### src/rtl/fetch_stage_if.sv
// rtl/fetch_stage_if.sv - fetch stage control, imem and IF/ID signal bundle
//
// Groups every non-clock/reset signal of fetch_stage.
//   master : fetch stage side (drives imem request and IF/ID outputs)
//   slave  : environment side (decode control, instruction memory)
// Signals:
//   stall_i        decode cannot accept; IF/ID holds
//   redirect_i     branch/JAL taken; flush and refetch
//   redirect_pc_i  redirect target (low two bits ignored)
//   imem_req_o     one-cycle fetch request pulse
//   imem_addr_o    fetch address, always equal to the PC
//   imem_rdata_i   fetched instruction
//   imem_rvalid_i  one-cycle response strobe
//   id_valid_o     IF/ID holds a valid instruction
//   id_instr_o     IF/ID instruction word
//   id_pc_o        IF/ID instruction address
interface fetch_stage_if;
  logic        stall_i;
  logic        redirect_i;
  logic [31:0] redirect_pc_i;
  logic        imem_req_o;
  logic [31:0] imem_addr_o;
  logic [31:0] imem_rdata_i;
  logic        imem_rvalid_i;
  logic        id_valid_o;
  logic [31:0] id_instr_o;
  logic [31:0] id_pc_o;

  modport master (
    input  stall_i, redirect_i, redirect_pc_i, imem_rdata_i, imem_rvalid_i,
    output imem_req_o, imem_addr_o, id_valid_o, id_instr_o, id_pc_o
  );

  modport slave (
    output stall_i, redirect_i, redirect_pc_i, imem_rdata_i, imem_rvalid_i,
    input  imem_req_o, imem_addr_o, id_valid_o, id_instr_o, id_pc_o
  );
endinterface

### src/rtl/fetch_stage.sv
// rtl/fetch_stage.sv - instruction fetch stage with IF/ID pipeline register
//
// Owns the PC, issues single-outstanding requests to instruction memory and
// delivers instruction/PC pairs to decode. Handles decode stall, branch/jump
// redirect and squashing of a fetch that is in flight at redirect time.
// Ports:
//   clk    clock, all state on rising edge
//   rst_n  asynchronous active-low reset
//   bus    fetch_stage_if.master (decode control, imem port, IF/ID outputs)
module fetch_stage #(
  parameter logic [31:0] RESET_PC  = 32'h0000_0000,
  parameter logic [31:0] NOP_INSTR = 32'h0000_0013
) (
  input  logic          clk,
  input  logic          rst_n,
  fetch_stage_if.master bus
);

  typedef enum logic [1:0] {IDLE, REQ, WAIT, HOLD} state_t;

  state_t      state;
  logic [31:0] pc;
  logic [31:0] buf_q;
  logic        squash;
  logic        req_q;
  logic        id_valid_q;
  logic [31:0] id_instr_q;
  logic [31:0] id_pc_q;

  logic [31:0] pc_next;
  logic [31:0] redirect_target;
  logic        load_en;
  logic [31:0] load_data;

  assign pc_next         = pc + 32'd4;
  assign redirect_target = {bus.redirect_pc_i[31:2], 2'b00};

  // An instruction enters IF/ID either straight from a non-squashed response
  // or from the holding buffer once decode stops stalling. Redirect wins.
  always_comb begin
    load_en   = 1'b0;
    load_data = buf_q;
    if (!bus.redirect_i) begin
      if (state == WAIT && bus.imem_rvalid_i && !squash && !bus.stall_i) begin
        load_en   = 1'b1;
        load_data = bus.imem_rdata_i;
      end else if (state == HOLD && !bus.stall_i) begin
        load_en = 1'b1;
      end
    end
  end

  always_ff @(posedge clk or negedge rst_n) begin
    if (!rst_n) begin
      state      <= IDLE;
      pc         <= RESET_PC;
      buf_q      <= 32'h0;
      squash     <= 1'b0;
      req_q      <= 1'b0;
      id_valid_q <= 1'b0;
      id_instr_q <= NOP_INSTR;
      id_pc_q    <= 32'h0;
    end else begin
      // Request is a registered pulse, raised only on entry to REQ.
      req_q <= 1'b0;
      if (bus.redirect_i) begin
        id_valid_q <= 1'b0;
        id_instr_q <= NOP_INSTR;
        pc         <= redirect_target;
        unique case (state)
          REQ: begin
            // The request at the old PC is already on the bus this cycle;
            // its response must be dropped.
            squash <= 1'b1;
            state  <= WAIT;
          end
          WAIT: begin
            if (bus.imem_rvalid_i) begin
              squash <= 1'b0;
              state  <= REQ;
              req_q  <= 1'b1;
            end else begin
              squash <= 1'b1;
            end
          end
          default: begin
            // IDLE or HOLD: nothing outstanding, any buffered word is stale.
            state <= REQ;
            req_q <= 1'b1;
          end
        endcase
      end else begin
        if (load_en) begin
          id_valid_q <= 1'b1;
          id_instr_q <= load_data;
          id_pc_q    <= pc;
          pc         <= pc_next;
        end else if (!bus.stall_i) begin
          id_valid_q <= 1'b0;
          id_instr_q <= NOP_INSTR;
        end

        unique case (state)
          IDLE: begin
            state <= REQ;
            req_q <= 1'b1;
          end
          REQ: begin
            state <= WAIT;
          end
          WAIT: begin
            if (bus.imem_rvalid_i) begin
              if (squash) begin
                squash <= 1'b0;
                state  <= REQ;
                req_q  <= 1'b1;
              end else if (!bus.stall_i) begin
                state <= REQ;
                req_q <= 1'b1;
              end else begin
                buf_q <= bus.imem_rdata_i;
                state <= HOLD;
              end
            end
          end
          HOLD: begin
            if (!bus.stall_i) begin
              state <= REQ;
              req_q <= 1'b1;
            end
          end
          default: begin
            state <= IDLE;
          end
        endcase
      end
    end
  end

  assign bus.imem_req_o  = req_q;
  assign bus.imem_addr_o = pc;
  assign bus.id_valid_o  = id_valid_q;
  assign bus.id_instr_o  = id_instr_q;
  assign bus.id_pc_o     = id_pc_q;

endmodule

### src/flat_wrapper.sv
// flat-port wrapper written by rule: the top's interface ports become plain ports
module fetch_stage_flat 
#(
  parameter logic [31:0] RESET_PC  = 32'h0000_0000,
  parameter logic [31:0] NOP_INSTR = 32'h0000_0013
)
  (clk, rst_n, bus_stall_i, bus_redirect_i, bus_redirect_pc_i, bus_imem_rdata_i, bus_imem_rvalid_i, bus_imem_req_o, bus_imem_addr_o, bus_id_valid_o, bus_id_instr_o, bus_id_pc_o);
  fetch_stage_if bus_i ();
  input  logic clk;
  input  logic rst_n;
  input wire logic [$bits(bus_i.stall_i)-1:0] bus_stall_i;
  input wire logic [$bits(bus_i.redirect_i)-1:0] bus_redirect_i;
  input wire logic [$bits(bus_i.redirect_pc_i)-1:0] bus_redirect_pc_i;
  input wire logic [$bits(bus_i.imem_rdata_i)-1:0] bus_imem_rdata_i;
  input wire logic [$bits(bus_i.imem_rvalid_i)-1:0] bus_imem_rvalid_i;
  output wire logic [$bits(bus_i.imem_req_o)-1:0] bus_imem_req_o;
  output wire logic [$bits(bus_i.imem_addr_o)-1:0] bus_imem_addr_o;
  output wire logic [$bits(bus_i.id_valid_o)-1:0] bus_id_valid_o;
  output wire logic [$bits(bus_i.id_instr_o)-1:0] bus_id_instr_o;
  output wire logic [$bits(bus_i.id_pc_o)-1:0] bus_id_pc_o;
  assign bus_i.stall_i = bus_stall_i;
  assign bus_i.redirect_i = bus_redirect_i;
  assign bus_i.redirect_pc_i = bus_redirect_pc_i;
  assign bus_i.imem_rdata_i = bus_imem_rdata_i;
  assign bus_i.imem_rvalid_i = bus_imem_rvalid_i;
  assign bus_imem_req_o = bus_i.imem_req_o;
  assign bus_imem_addr_o = bus_i.imem_addr_o;
  assign bus_id_valid_o = bus_i.id_valid_o;
  assign bus_id_instr_o = bus_i.id_instr_o;
  assign bus_id_pc_o = bus_i.id_pc_o;
  fetch_stage #(.RESET_PC(RESET_PC), .NOP_INSTR(NOP_INSTR)) u_core (.clk(clk), .rst_n(rst_n), .bus(bus_i));
endmodule
### config.mk
export PLATFORM = ihp-sg13g2
export DESIGN_NAME = fetch_stage_flat
export DESIGN_NICKNAME = d
export VERILOG_FILES = /design/src/rtl/fetch_stage_if.sv /design/src/rtl/fetch_stage.sv /design/src/flat_wrapper.sv
export SDC_FILE = /design/constraint.sdc
export NUM_CORES = 1
export LEC_CHECK = 0
export ABC_CLOCK_PERIOD_IN_PS = 3800
export BUFFER_PORTS_ARGS = -buffer_cell sg13g2_buf_2
export CORE_MARGIN = 20
export CORE_UTILIZATION = 58
export CTS_CLUSTER_DIAMETER = 120
export DETAILED_ROUTE_END_ITERATION = 7
export PLACE_DENSITY = 0.88
export SYNTH_ARGS = -nofsm -noshare
export SYNTH_HDL_FRONTEND = slang
export SYNTH_SLANG_ARGS = --single-unit
### constraint.sdc
create_clock -name clk -period 3.8 [get_ports clk]
set_input_delay 0.38 -clock clk [delete_from_list [all_inputs] [get_ports clk]]
set_output_delay 0.38 -clock clk [all_outputs]
set_load 0.05 [all_outputs]
# --- Yosys cells after proc, flatten, opt, wreduce, memory -nomap -nowiden ---
# Cells that the tools add are included.
op_classes:
  addsub: 1
  eq_ne: 6
  mux: 32
  bitwise_logic: 2
  n_reduce_logical: 15
ops:
  columns: ["cell", "n"]
  rows:
  - ["two-way mux 32 bit", 6]
  - ["adder 32 x 3 -> 32 bit, second input constant", 1]
  - ["two-way mux 1 bit", 15]
  - ["two-way mux 2 bit", 6]
  - ["case mux 2 bit (4 select lines)", 1]
  - ["nonzero test 2 bit", 4]
  - ["AND reduction 5 bit", 1]
  - ["equality test 2 bit, second input constant", 2]
  - ["logical AND 1 bit", 4]
  - ["case mux 1 bit (2 select lines)", 2]
  - ["case mux 2 bit (2 select lines)", 1]
  - ["AND reduction 2 bit", 2]
  - ["!= test 3 x 1 -> 1 bit, second input constant", 1]
  - ["!= test 3 bit, second input constant", 1]
  - ["case mux 1 bit (3 select lines)", 1]
  - ["AND reduction 3 bit", 1]
  - ["equality test 2 x 1 -> 1 bit, second input constant", 1]
  - ["logical NOT 1 bit", 2]
  - ["logical NOT 2 bit", 1]
  - ["!= test 2 bit, second input constant", 1]
  - ["NOT 1 bit", 2]
word_totals:
  regBits: 133
  inputBits: 69
  output_inout_bits: 98
  word_cells: 64

# --- Longest topological paths before layout ---
# Gate-level depths: netlist of the first run.
logic_depth:
  ltp_word: 8
  depth_mapped: 8
  depth_no_buf: 5

# --- Worst setup path before layout of the first run ---
# No wires, ideal clock.
synth_path:
  path_kind: "register to register"
  start: "reg u_core.pc[4] (netlist: u_core.bus.imem_addr_o[4])"
  end: "reg u_core.pc[23] (netlist: u_core.bus.imem_addr_o[23])"
  setup_time_ns: 0.119
  arrival_ns: 1.430
  required_ns: 3.681
  slack_ns: 2.251
  stages_incl_launch_ff: 8
  n_path_buf: 2
  period_less_slack_ns: 1.549
  path_cell_list: "dfrbpq_1 -> buf_8 -> and4_1 -> buf_8 -> nand4_1 -> nor4_2 -> mux2_2 -> a21o_1"
synth_via:
  elab_chain_len: 3
synth_rtl:
  columns: ["element", "line", "text"]
  rows:
  - ["from (decl)", "fetch_stage.sv:22", "logic [31:0] pc;"]
  - ["from (signal assigned)", "fetch_stage.sv:69", "pc <= redirect_target;"]
  - ["from (signal assigned)", "fetch_stage.sv:97", "pc <= pc_next;"]
  - ["adder 32 x 3 -> 32 bit", "fetch_stage.sv:35", "assign pc_next = pc + 32'd4;"]
  - ["two-way mux 32 bit", "fetch_stage.sv:93", "if (load_en) begin"]
  - ["two-way mux 32 bit", "fetch_stage.sv:66", "if (bus.redirect_i) begin"]
# No other way between the ends. The select of a mux whose other input is x is not followed.
# A chain may end at the register's enable or synchronous reset.

# --- Worst setup path in the final report of the first run ---
layout_path:
  start: "reg u_core.pc[3] (netlist: u_core.bus.imem_addr_o[3])"
  end: "reg u_core.pc[23] (netlist: u_core.bus.imem_addr_o[23])"
# Same word-level chain as after synthesis.

==> reports/metrics.csv, run 1 <==
stage;metric;value;unit
run_status;status;complete, but fails checks;
run_status;violations in the final reports;fanout limit;
timing;clock skew;12.5;ps
job;max-cap check violation count;0;
grt;GRT Residual Overflow;0;
floorplan;FP Rows;35;
placement;hpwl dp;17500;µm
setup_path;Worst Setup End Kind;flop;
power;power per cell area;337;nW/µm²
floorplan;Die ar.;31700;µm²
route;first-pass iteration count of the detailed router;5;
route;DR WL Metal3;9060;µm
timing;Slew Limit Fails;0;
route;WL final;22600;µm
placement;worst slack, placed;1820;ps
grt;vias in the first global route;4876;
setup_path;max incr delay on CP;340;ps
grt;Tot GR Track Use;9.56;%
grt;largest net degree at the start of global routing;17;
timing;final worst-path setup slack;2070;ps
final_layout;post-route cell area;13300;µm²
setup_path;CP Max Fanout;8;
route;DRC errors left;0;
cts;clk slew on worst S/H paths;40;ps
synthesis;Post-Synthesis Cells;530;
cts;worst skew pair latency;420;ps
cts;setup bufs post-CTS;0;
cts;PostCTS Resize Cnt;0;
floorplan;Starting Density;60.6;%
timing;Tcrit/Tclk final;45.6;%
setup_path;crit-path cells;and4_1 -> nand4_1 -> nor4_2 -> buf_1 -> mux2_2 -> a21o_1;
cts;Root Buffer;buf_4;
route;DRT iter0 DRCs;246;
synthesis;FF+latch count, synth;129;
setup_path;Data required, critical path;4100;ps
synthesis;fraction of the yosys area taken by sequential cells;57.2;%
timing;FMAX;0.577;GHz
setup_path;crit path DAT;2030;ps
timing;Min Clock Period, post-route;1730;ps
route;vias per cell;6.19;
route;Avg WL per Cell;29.9;µm
final_layout;ANT cells;0;
synthesis;Ys Warns;1;
power;Leakage Power;405;nW
timing;post-route setup TNS;0;ps
route;WL Metal2;12800;µm
floorplan;n_taps;0;
timing;max-fanout violation count;1;
floorplan;Die X;178;µm
worst_hold_path;Worst Hold Class;in2reg;
route;Metal4 Wirelength;709;µm
timing;Final Hold Fails;0;
final_layout;Finished Core Util;72.8;%
synthesis;mapped cell area;11100;µm²
final_layout;share of layout cells above drive strength 1;28.7;%
route;via count;4672;
final_layout;most frequent cells in the layout;160 x buf_2, 129 x dfrbpq_1, 94 x mux2_1, 58 x buf_1;
synthesis;syn_area_per_cell;20.9;µm²
cts;clock buffer depth;3;
floorplan;Die H;178;µm
grt;initial antenna violation count;0;
cts;CTS buffer count;49;
setup_path;CP Class;reg2reg;
timing;Final setup viols;0;
setup_path;Worst R2R Setup Slack;2070;ps
timing;worst slew pin tran;400;ps
cts;# H-tree levels;5;
timing;max_slew headroom;84.1;%
final_layout;Final #Nets;825;
setup_path;Worst Setup Start Kind;flop;
floorplan;core box area;18200;µm²
timing;RSZ-0062 raised after global routing;no;
final_layout;P&R area growth vs syn;20.0;%
placement;gp weighted congestion;0.530;
grt;first-pass GRT wire length;34400;µm
placement;PortBufs;160;
cts;Clock Sinks;129;
cts;Hold Buf Count CTS;0;
floorplan;Ports;167;
synthesis;post-synth cell types;30;
cts;CTS tree;done;
setup_path;Top Family by Delay on Critical Path;simple AND/OR/NAND/NOR gates;
setup_path;CP max stage cell;nor4_2;
power;VDD IR max;5.98;mV
placement;Cell Area, Placed;12400;µm²
setup_path;worst path bufs/invs;1;
final_layout;commonest non-fill, non-tap cell in the layout;buf_2;
route;ANT nets after route;0;
-- state kept, by name (all words and copies together) (netlist names) --
register	count
u_core.bus.imem_addr_o	30
u_core.bus.imem_req_o	1
u_core.bus.id_pc_o	30
u_core.bus.id_instr_o	32
u_core.buf_q	32
u_core.state	2
u_core.squash	1
u_core.bus.id_valid_o	1
-- stage by stage --
step	instances	hold slack, ps	total power [W]
final	755	123	0.00447
after global routing	755	94.3	0.00463
after CTS	755	110	0.00448
after detailed placement	705	277	0.00348
after global placement	705	274	0.00344
after floorplan	533	262	0.00318
-- Yosys cell counts --
library cell / n / area, µm²
a21o_1: 4 / 50.8
a21oi_1: 2 / 18.1
a22oi_1: 39 / 423
and2_1: 1 / 9.07
and3_1: 2 / 25.4
and4_1: 2 / 29.0
and4_2: 1 / 16.3
buf_1: 22 / 160
buf_2: 9 / 81.6
buf_4: 6 / 87.1
buf_8: 9 / 212
dfrbpq_1: 129 / 6320
inv_1: 39 / 212
mux2_1: 94 / 1710
mux2_2: 4 / 79.8
nand2_1: 40 / 290
nand2b_1: 12 / 109
nand3_1: 14 / 127
nand3b_1: 2 / 25.4
nand4_1: 11 / 120
nor2_1: 6 / 43.5
nor2b_1: 10 / 90.7
nor3_1: 10 / 90.7
nor4_1: 10 / 109
nor4_2: 3 / 65.3
o21ai_1: 27 / 245
or2_1: 1 / 9.07
tielo: 1 / 7.26
xnor2_1: 15 / 218
xor2_1: 5 / 72.6
-- cells by family (layout without fill, tap and decap cells) --
logic type / count (synthesis) / in the layout / share of synthesized area (%)
DFF: 129 / 129 / 57.2
muxes: 98 / 98 / 16.2
xor gates and xnor gates: 20 / 20 / 2.63
other: 1 / 4 / 0.0657
and+or+nand+nor: 125 / 125 / 10.5
AOI/OAI and AO/OA: 72 / 72 / 6.67
buffers and inverters: 85 / 307 / 6.81
-- routing by layer --
metal	track usage (%)	vias up	part of all wire, %
Metal1	-	2403	-
Metal2	26.2	2170	57
Metal3	13.4	99	40
Metal4	0.173	0	3.1
Metal5	0	-	0
-- tightest hold or removal path, delay by kind of cell --
kind                   cells  cell delay [ps]
AO/OA/AOI/OAI              1               40
AND/OR/NAND/NOR            1               40
buffers and inverters      1               60
-- report_power, final --
group | switching (W) | internal, W
clock | 0.000381 | 0.000624
combinational | 0.000626 | 0.000391
sequential | 0.000147 | 0.00230
total | 0.00115 | 0.00331
-- path summary, 6_finish.rpt --
path | start | endpoint | cells after the start
max | u_core.bus.imem_addr_o[3] | u_core.bus.imem_addr_o[23] | 6
min | bus_redirect_pc_i[5] | u_core.bus.imem_addr_o[5] | 3
max reg2reg | u_core.bus.imem_addr_o[3] | u_core.bus.imem_addr_o[23] | 6
min reg2reg | u_core.bus.id_instr_o[1] | u_core.bus.id_instr_o[1] | 2
max in group asynchronous | rst_n | u_core.buf_q[13] | 5
min in group asynchronous | rst_n | u_core.bus.id_pc_o[7] | 1
-- final cells by class --
class / instances / area, µm²
tie: 4 / 29.0
clock inverter: 1 / 5.44
fill: 779 / 4960
sequential: 129 / 6320
clock buffer: 49 / 856
timing repair buffer: 218 / 1870
multi-input combinational: 315 / 3970
inverter: 39 / 212
(Power assumes the default switching activity.)
==> run 2: changes to the inputs <==
--- a/config.mk
+++ b/config.mk
@@ -5,13 +5,13 @@
 export SDC_FILE = /design/constraint.sdc
 export NUM_CORES = 1
 export LEC_CHECK = 0
-export ABC_CLOCK_PERIOD_IN_PS = 3800
+export ABC_CLOCK_PERIOD_IN_PS = 1800
 export BUFFER_PORTS_ARGS = -buffer_cell sg13g2_buf_2
 export CORE_MARGIN = 20
-export CORE_UTILIZATION = 58
+export CORE_UTILIZATION = 54
 export CTS_CLUSTER_DIAMETER = 120
 export DETAILED_ROUTE_END_ITERATION = 7
-export PLACE_DENSITY = 0.88
+export PLACE_DENSITY = 0.82
 export SYNTH_ARGS = -nofsm -noshare
 export SYNTH_HDL_FRONTEND = slang
 export SYNTH_SLANG_ARGS = --single-unit
==> constraint.sdc (replaced) <==
create_clock -name clk -period 1.8 [get_ports clk]
set_input_delay 0.18 -clock clk [delete_from_list [all_inputs] [get_ports clk]]
set_output_delay 0.18 -clock clk [all_outputs]
set_load 0.05 [all_outputs]
==> reports/metrics.csv, run 2 (synthesized netlist as in run 1, its figures left out) <==
stage;metric;value;unit
timing;max-fanout violation count;1;
placement;worst slack, placed;251;ps
timing;RSZ-0062 raised after global routing;no;
placement;hpwl dp;17800;µm
cts;PostCTS Resize Cnt;0;
floorplan;Die X;183;µm
route;vias per cell;6.29;
setup_path;CP Class;reg2reg;
placement;# placed instances;717;
worst_hold_path;Worst Hold Class;in2reg;
floorplan;Starting Density;55.4;%
timing;Final setup viols;0;
setup_path;Worst Setup Start Kind;flop;
cts;# H-tree levels;5;
timing;Slew Limit Fails;0;
power;VDD IR max;7.73;mV
cts;clk slew on worst S/H paths;20;ps
final_layout;final std cells w/o fill;796;
run_status;violations in the final reports;fanout limit;
floorplan;core box area;19900;µm²
final_layout;ANT cells;0;
run_status;status;complete, but fails checks;
route;ANT nets after route;0;
setup_path;Worst Setup End Kind;flop;
cts;clock buffer depth;3;
route;Avg WL per Cell;31.3;µm
placement;PortBufs;160;
timing;Fin Hold WS;19.0;ps
timing;final worst-path setup slack;177;ps
timing;Tcrit/Tclk final;90.1;%
route;via count;5003;
setup_path;Data required, critical path;2040;ps
cts;Root Buffer;buf_8;
timing;FMAX;0.616;GHz
route;WL final;24900;µm
job;max-cap check violation count;0;
final_layout;P&R area growth vs syn;31.9;%
power;Leakage Power;470;nW
floorplan;Die H;183;µm
final_layout;commonest non-fill, non-tap cell in the layout;buf_2;
timing;worst slew pin tran;492;ps
final_layout;# fillers;802;
power;power per cell area;762;nW/µm²
grt;vias in the first global route;5263;
grt;largest net degree at the start of global routing;17;
timing;Final Hold Fails;0;
route;first-pass iteration count of the detailed router;4;
route;DRC errors left;0;
floorplan;n_taps;0;
floorplan;Die ar.;33500;µm²
cts;CTS tree;done;
cts;worst skew pair latency;370;ps
grt;first-pass GRT wire length;38100;µm
floorplan;FP Rows;37;
cts;Clock Sinks;129;
route;DRT iter0 DRCs;329;
final_layout;most frequent cells in the layout;170 x buf_2, 129 x dfrbpq_1, 94 x mux2_1, 53 x buf_1;
cts;CTS buffer count;49;
floorplan;Ports;167;
grt;GRT Residual Overflow;0;
final_layout;share of layout cells above drive strength 1;29.4;%
grt;Tot GR Track Use;10.0;%
final_layout;Final #Nets;866;
grt;initial antenna violation count;0;
timing;post-route setup TNS;0;ps
timing;max_slew headroom;80.4;%
placement;gp weighted congestion;0.553;
setup_path;crit path DAT;1860;ps
timing;Min Clock Period, post-route;1620;ps
timing;clock skew;7.66;ps
setup_path;CP Max Fanout;7;
[run 2: routing by layer]
layer / up-vias / wire, µm / global-route usage, %
Metal4: 0 / 1050 / 0.202
Metal2: 2377 / 13900 / 27.5
Metal5: - / 0 / 0
Metal1: 2477 / - / -
Metal3: 149 / 9940 / 14.0
[run 2: layout make-up]
cell class	count	area, µm²	area share (%)
Clock inverter	1	5.44	0.0373
Sequential cell	129	6320	43.3
Tie cell	4	29.0	0.199
Inverter	39	212	1.46
Timing Repair Buffer	259	2540	17.4
Clock buffer	49	1500	10.3
Multi-Input combinational cell	315	3970	27.2
[run 2: power by group]
part,switching [W],internal [W],total [W]
logic,0.00136,0.000881,0.00224
registers,0.000317,0.00486,0.00517
clock network,0.00107,0.00263,0.00370
[run 2: timing repair]
action / CTS / global route
setup buffers: 0 / 0
hold buffers: 25 / 4
hold endpoints to repair: 25 / 4
[run 2: stage by stage]
stage / util, % / power [W] / instance area [µm²]
6_report: 73.1 / 0.0111 / 14600
5_1_grt: 73.1 / 0.0115 / 14600
4_1_cts: 72.8 / 0.0111 / 14500
3_5_place_dp: 63.2 / 0.00737 / 12600
3_3_place_gp: 63.2 / 0.00729 / 12600
2_1_floorplan: - / 0.00671 / 11100
[run 2: worst paths after layout]
kind / start / to / slack [ps] / cells past startpoint
worst max-delay path: u_core.bus.imem_addr_o[3] / u_core.bus.imem_addr_o[28] / 180 / 6
worst min-delay path: bus_imem_rdata_i[6] / u_core.buf_q[6] / 20 / 2
worst max register to register: u_core.bus.imem_addr_o[3] / u_core.bus.imem_addr_o[28] / 180 / 6
worst min register to register: u_core.bus.id_instr_o[0] / u_core.bus.id_instr_o[0] / 280 / 2
max in group asynchronous: rst_n / u_core.buf_q[5] / 1110 / 4
min in group asynchronous: rst_n / u_core.bus.id_pc_o[14] / 180 / 2
[run 2: worst max-delay path, cell delays in order (launching register included)]
cell and delay [ps]:
dfrbpq_1 260, and4_1 280, nand4_1 160, nor4_2 380, buf_2 210, nand4_1 140
nand3_1 70
==> run 3: changes to the inputs <==
--- a/config.mk
+++ b/config.mk
@@ -12,6 +12,7 @@
 export CTS_CLUSTER_DIAMETER = 120
 export DETAILED_ROUTE_END_ITERATION = 7
 export PLACE_DENSITY = 0.82
+export SETUP_SLACK_MARGIN = 0.4
 export SYNTH_ARGS = -nofsm -noshare
 export SYNTH_HDL_FRONTEND = slang
 export SYNTH_SLANG_ARGS = --single-unit
==> constraint.sdc (replaced) <==
create_clock -name clk -period 1.8 [get_ports clk]
set_input_delay 0.09 -clock clk [delete_from_list [all_inputs] [get_ports clk]]
set_output_delay 0.09 -clock clk [all_outputs]
set_load 0.05 [all_outputs]
==> reports/metrics.csv, run 3 (synthesized netlist as in run 1, its figures left out) <==
stage;metric;value;unit
power;power per cell area;726;nW/µm²
placement;Cell Area, Placed;12600;µm²
final_layout;commonest non-fill, non-tap cell in the layout;buf_2;
placement;PortBufs;160;
floorplan;n_taps;0;
final_layout;P&R area growth vs syn;40.0;%
route;WL Metal2;15100;µm
grt;Tot GR Track Use;10.4;%
grt;largest net degree at the start of global routing;17;
placement;hpwl dp;18000;µm
power;Leakage Power;440;nW
route;DRT iter0 DRCs;278;
final_layout;# fillers;701;
route;ANT nets after route;0;
timing;clock skew;5.91;ps
setup_path;crit path DAT;1580;ps
grt;GRT Residual Overflow;0;
floorplan;core box area;19900;µm²
floorplan;Die X;183;µm
placement;worst slack, placed;230;ps
route;vias per cell;6.18;
final_layout;Final #Nets;930;
floorplan;Starting Density;55.4;%
final_layout;share of layout cells above drive strength 1;30.2;%
cts;CTS tree;done;
route;via count;5327;
final_layout;multi-input gate area in the final layout;4030;µm²
cts;# H-tree levels;5;
timing;Final Hold Fails;0;
job;max-cap check violation count;0;
timing;max_slew headroom;88.7;%
grt;initial antenna violation count;0;
timing;RSZ-0062 raised after global routing;yes;
cts;clk slew on worst S/H paths;20;ps
placement;gp weighted congestion;0.543;
timing;Min Clock Period, post-route;1340;ps
timing;Slew Limit Fails;0;
floorplan;Die ar.;33500;µm²
cts;worst skew pair latency;360;ps
final_layout;post-route cell area;15500;µm²
route;first-pass iteration count of the detailed router;5;
setup_path;Worst Setup End Kind;flop;
grt;first-pass GRT wire length;39800;µm
worst_hold_path;Worst Hold Class;in2reg;
timing;final worst-path setup slack;456;ps
cts;Root Buffer;buf_8;
power;VDD IR max;5.56;mV
timing;worst slew pin tran;283;ps
timing;post-route setup TNS;0;ps
grt;vias in the first global route;5386;
route;WL final;26900;µm
timing;Final setup viols;0;
cts;clock buffer depth;3;
final_layout;ANT cells;0;
route;Metal4 Wirelength;1400;µm
timing;max-fanout violation count;1;
timing;Fin Hold WS;101;ps
run_status;violations in the final reports;fanout limit;
setup_path;CP Class;reg2reg;
route;Avg WL per Cell;31.2;µm
run_status;status;complete, but fails checks;
setup_path;Worst Setup Start Kind;flop;
final_layout;sequential cell area;6340;µm²
cts;Clock Sinks;129;
route;DRC errors left;0;
timing;Tcrit/Tclk final;74.7;%
final_layout;most frequent cells in the layout;173 x buf_2, 119 x dfrbpq_1, 94 x mux2_1, 79 x buf_1, 64 x dlygate4sd3_1;
setup_path;CP Max Fanout;8;
floorplan;Ports;167;
floorplan;Die H;183;µm
timing;FMAX;0.744;GHz
floorplan;FP Rows;37;
route;DR WL Metal3;10400;µm
cts;CTS buffer count;49;
setup_path;Data required, critical path;2030;ps
run 3: cell types whose count changed in the layout (fill, tap and decap cells not counted), moves of 2 or more:
cell	previous run	this run
nor4_1	10	6
and4_2	1	3
buf_2	170	173
dfrbpq_1	129	119
dlygate4sd3_1	29	64
nor4_2	3	7
dfrbpq_2	0	10
buf_1	53	79
buf_4	3	5
and4_1	2	0
run 3: worst paths after layout:
path,depth (start not counted),from,end,slack [ps]
worst max register to register,7,u_core.squash,u_core.bus.imem_addr_o[15],460
worst min-delay path,4,bus_stall_i,u_core.bus.imem_req_o,100
max in group asynchronous,3,rst_n,u_core.bus.id_instr_o[8],1270
worst max-delay path,7,u_core.squash,u_core.bus.imem_addr_o[15],460
min in group asynchronous,2,rst_n,u_core.bus.id_pc_o[8],110
worst min register to register,2,u_core.bus.id_instr_o[1],u_core.bus.id_instr_o[1],290
run 3: area by class of cell:
type                    instances  share of cell area [%]
flip-flops and latches        129                    40.9
multi-input cells             315                    26.0
repair buffers                323                    21.6
clock buffers                  51                    9.81
inverters                      39                    1.38
tie cells                       4                   0.188
clock inverters                 1                  0.0352
run 3: timing repair:
action                                  CTS  global route
setup buffers                            12            16
pin swaps                                 4             6
hold buffers                             64             0
endpoints found under the setup margin   46            40
hold endpoints to repair                 71             0
resized for setup                         4            22
run 3: power breakdown:
| group | internal [W] | switching (W) | total (W) |
|---|---|---|---|
| clock network | 0.00264 | 0.00106 | 0.00370 |
| registers | 0.00487 | 0.000311 | 0.00518 |
| logic | 0.000946 | 0.00141 | 0.00235 |
run 3: critical path: stages (launching register included):
cell	delay [ps]
dfrbpq_1	180
nand2b_2	140
a21o_2	190
buf_2	150
buf_4	120
nor4_2	180
xnor2_1	160
o21ai_1	80
run 3: layer usage:
layer / share of wire, % / global-route usage [%]
Metal2: 56 / 28.9
Metal3: 39 / 14.0
Metal4: 5.2 / 0.376
Metal5: 0 / 0
run 3: through the flow:
stage	std cells	power [W]	util [%]
detailed placement	718	0.00737	63.0
global route	862	0.0116	77.6
CTS	846	0.0112	76.5
global placement	716	0.00730	62.9
finish	862	0.0112	77.6
floorplan	533	0.00672	-
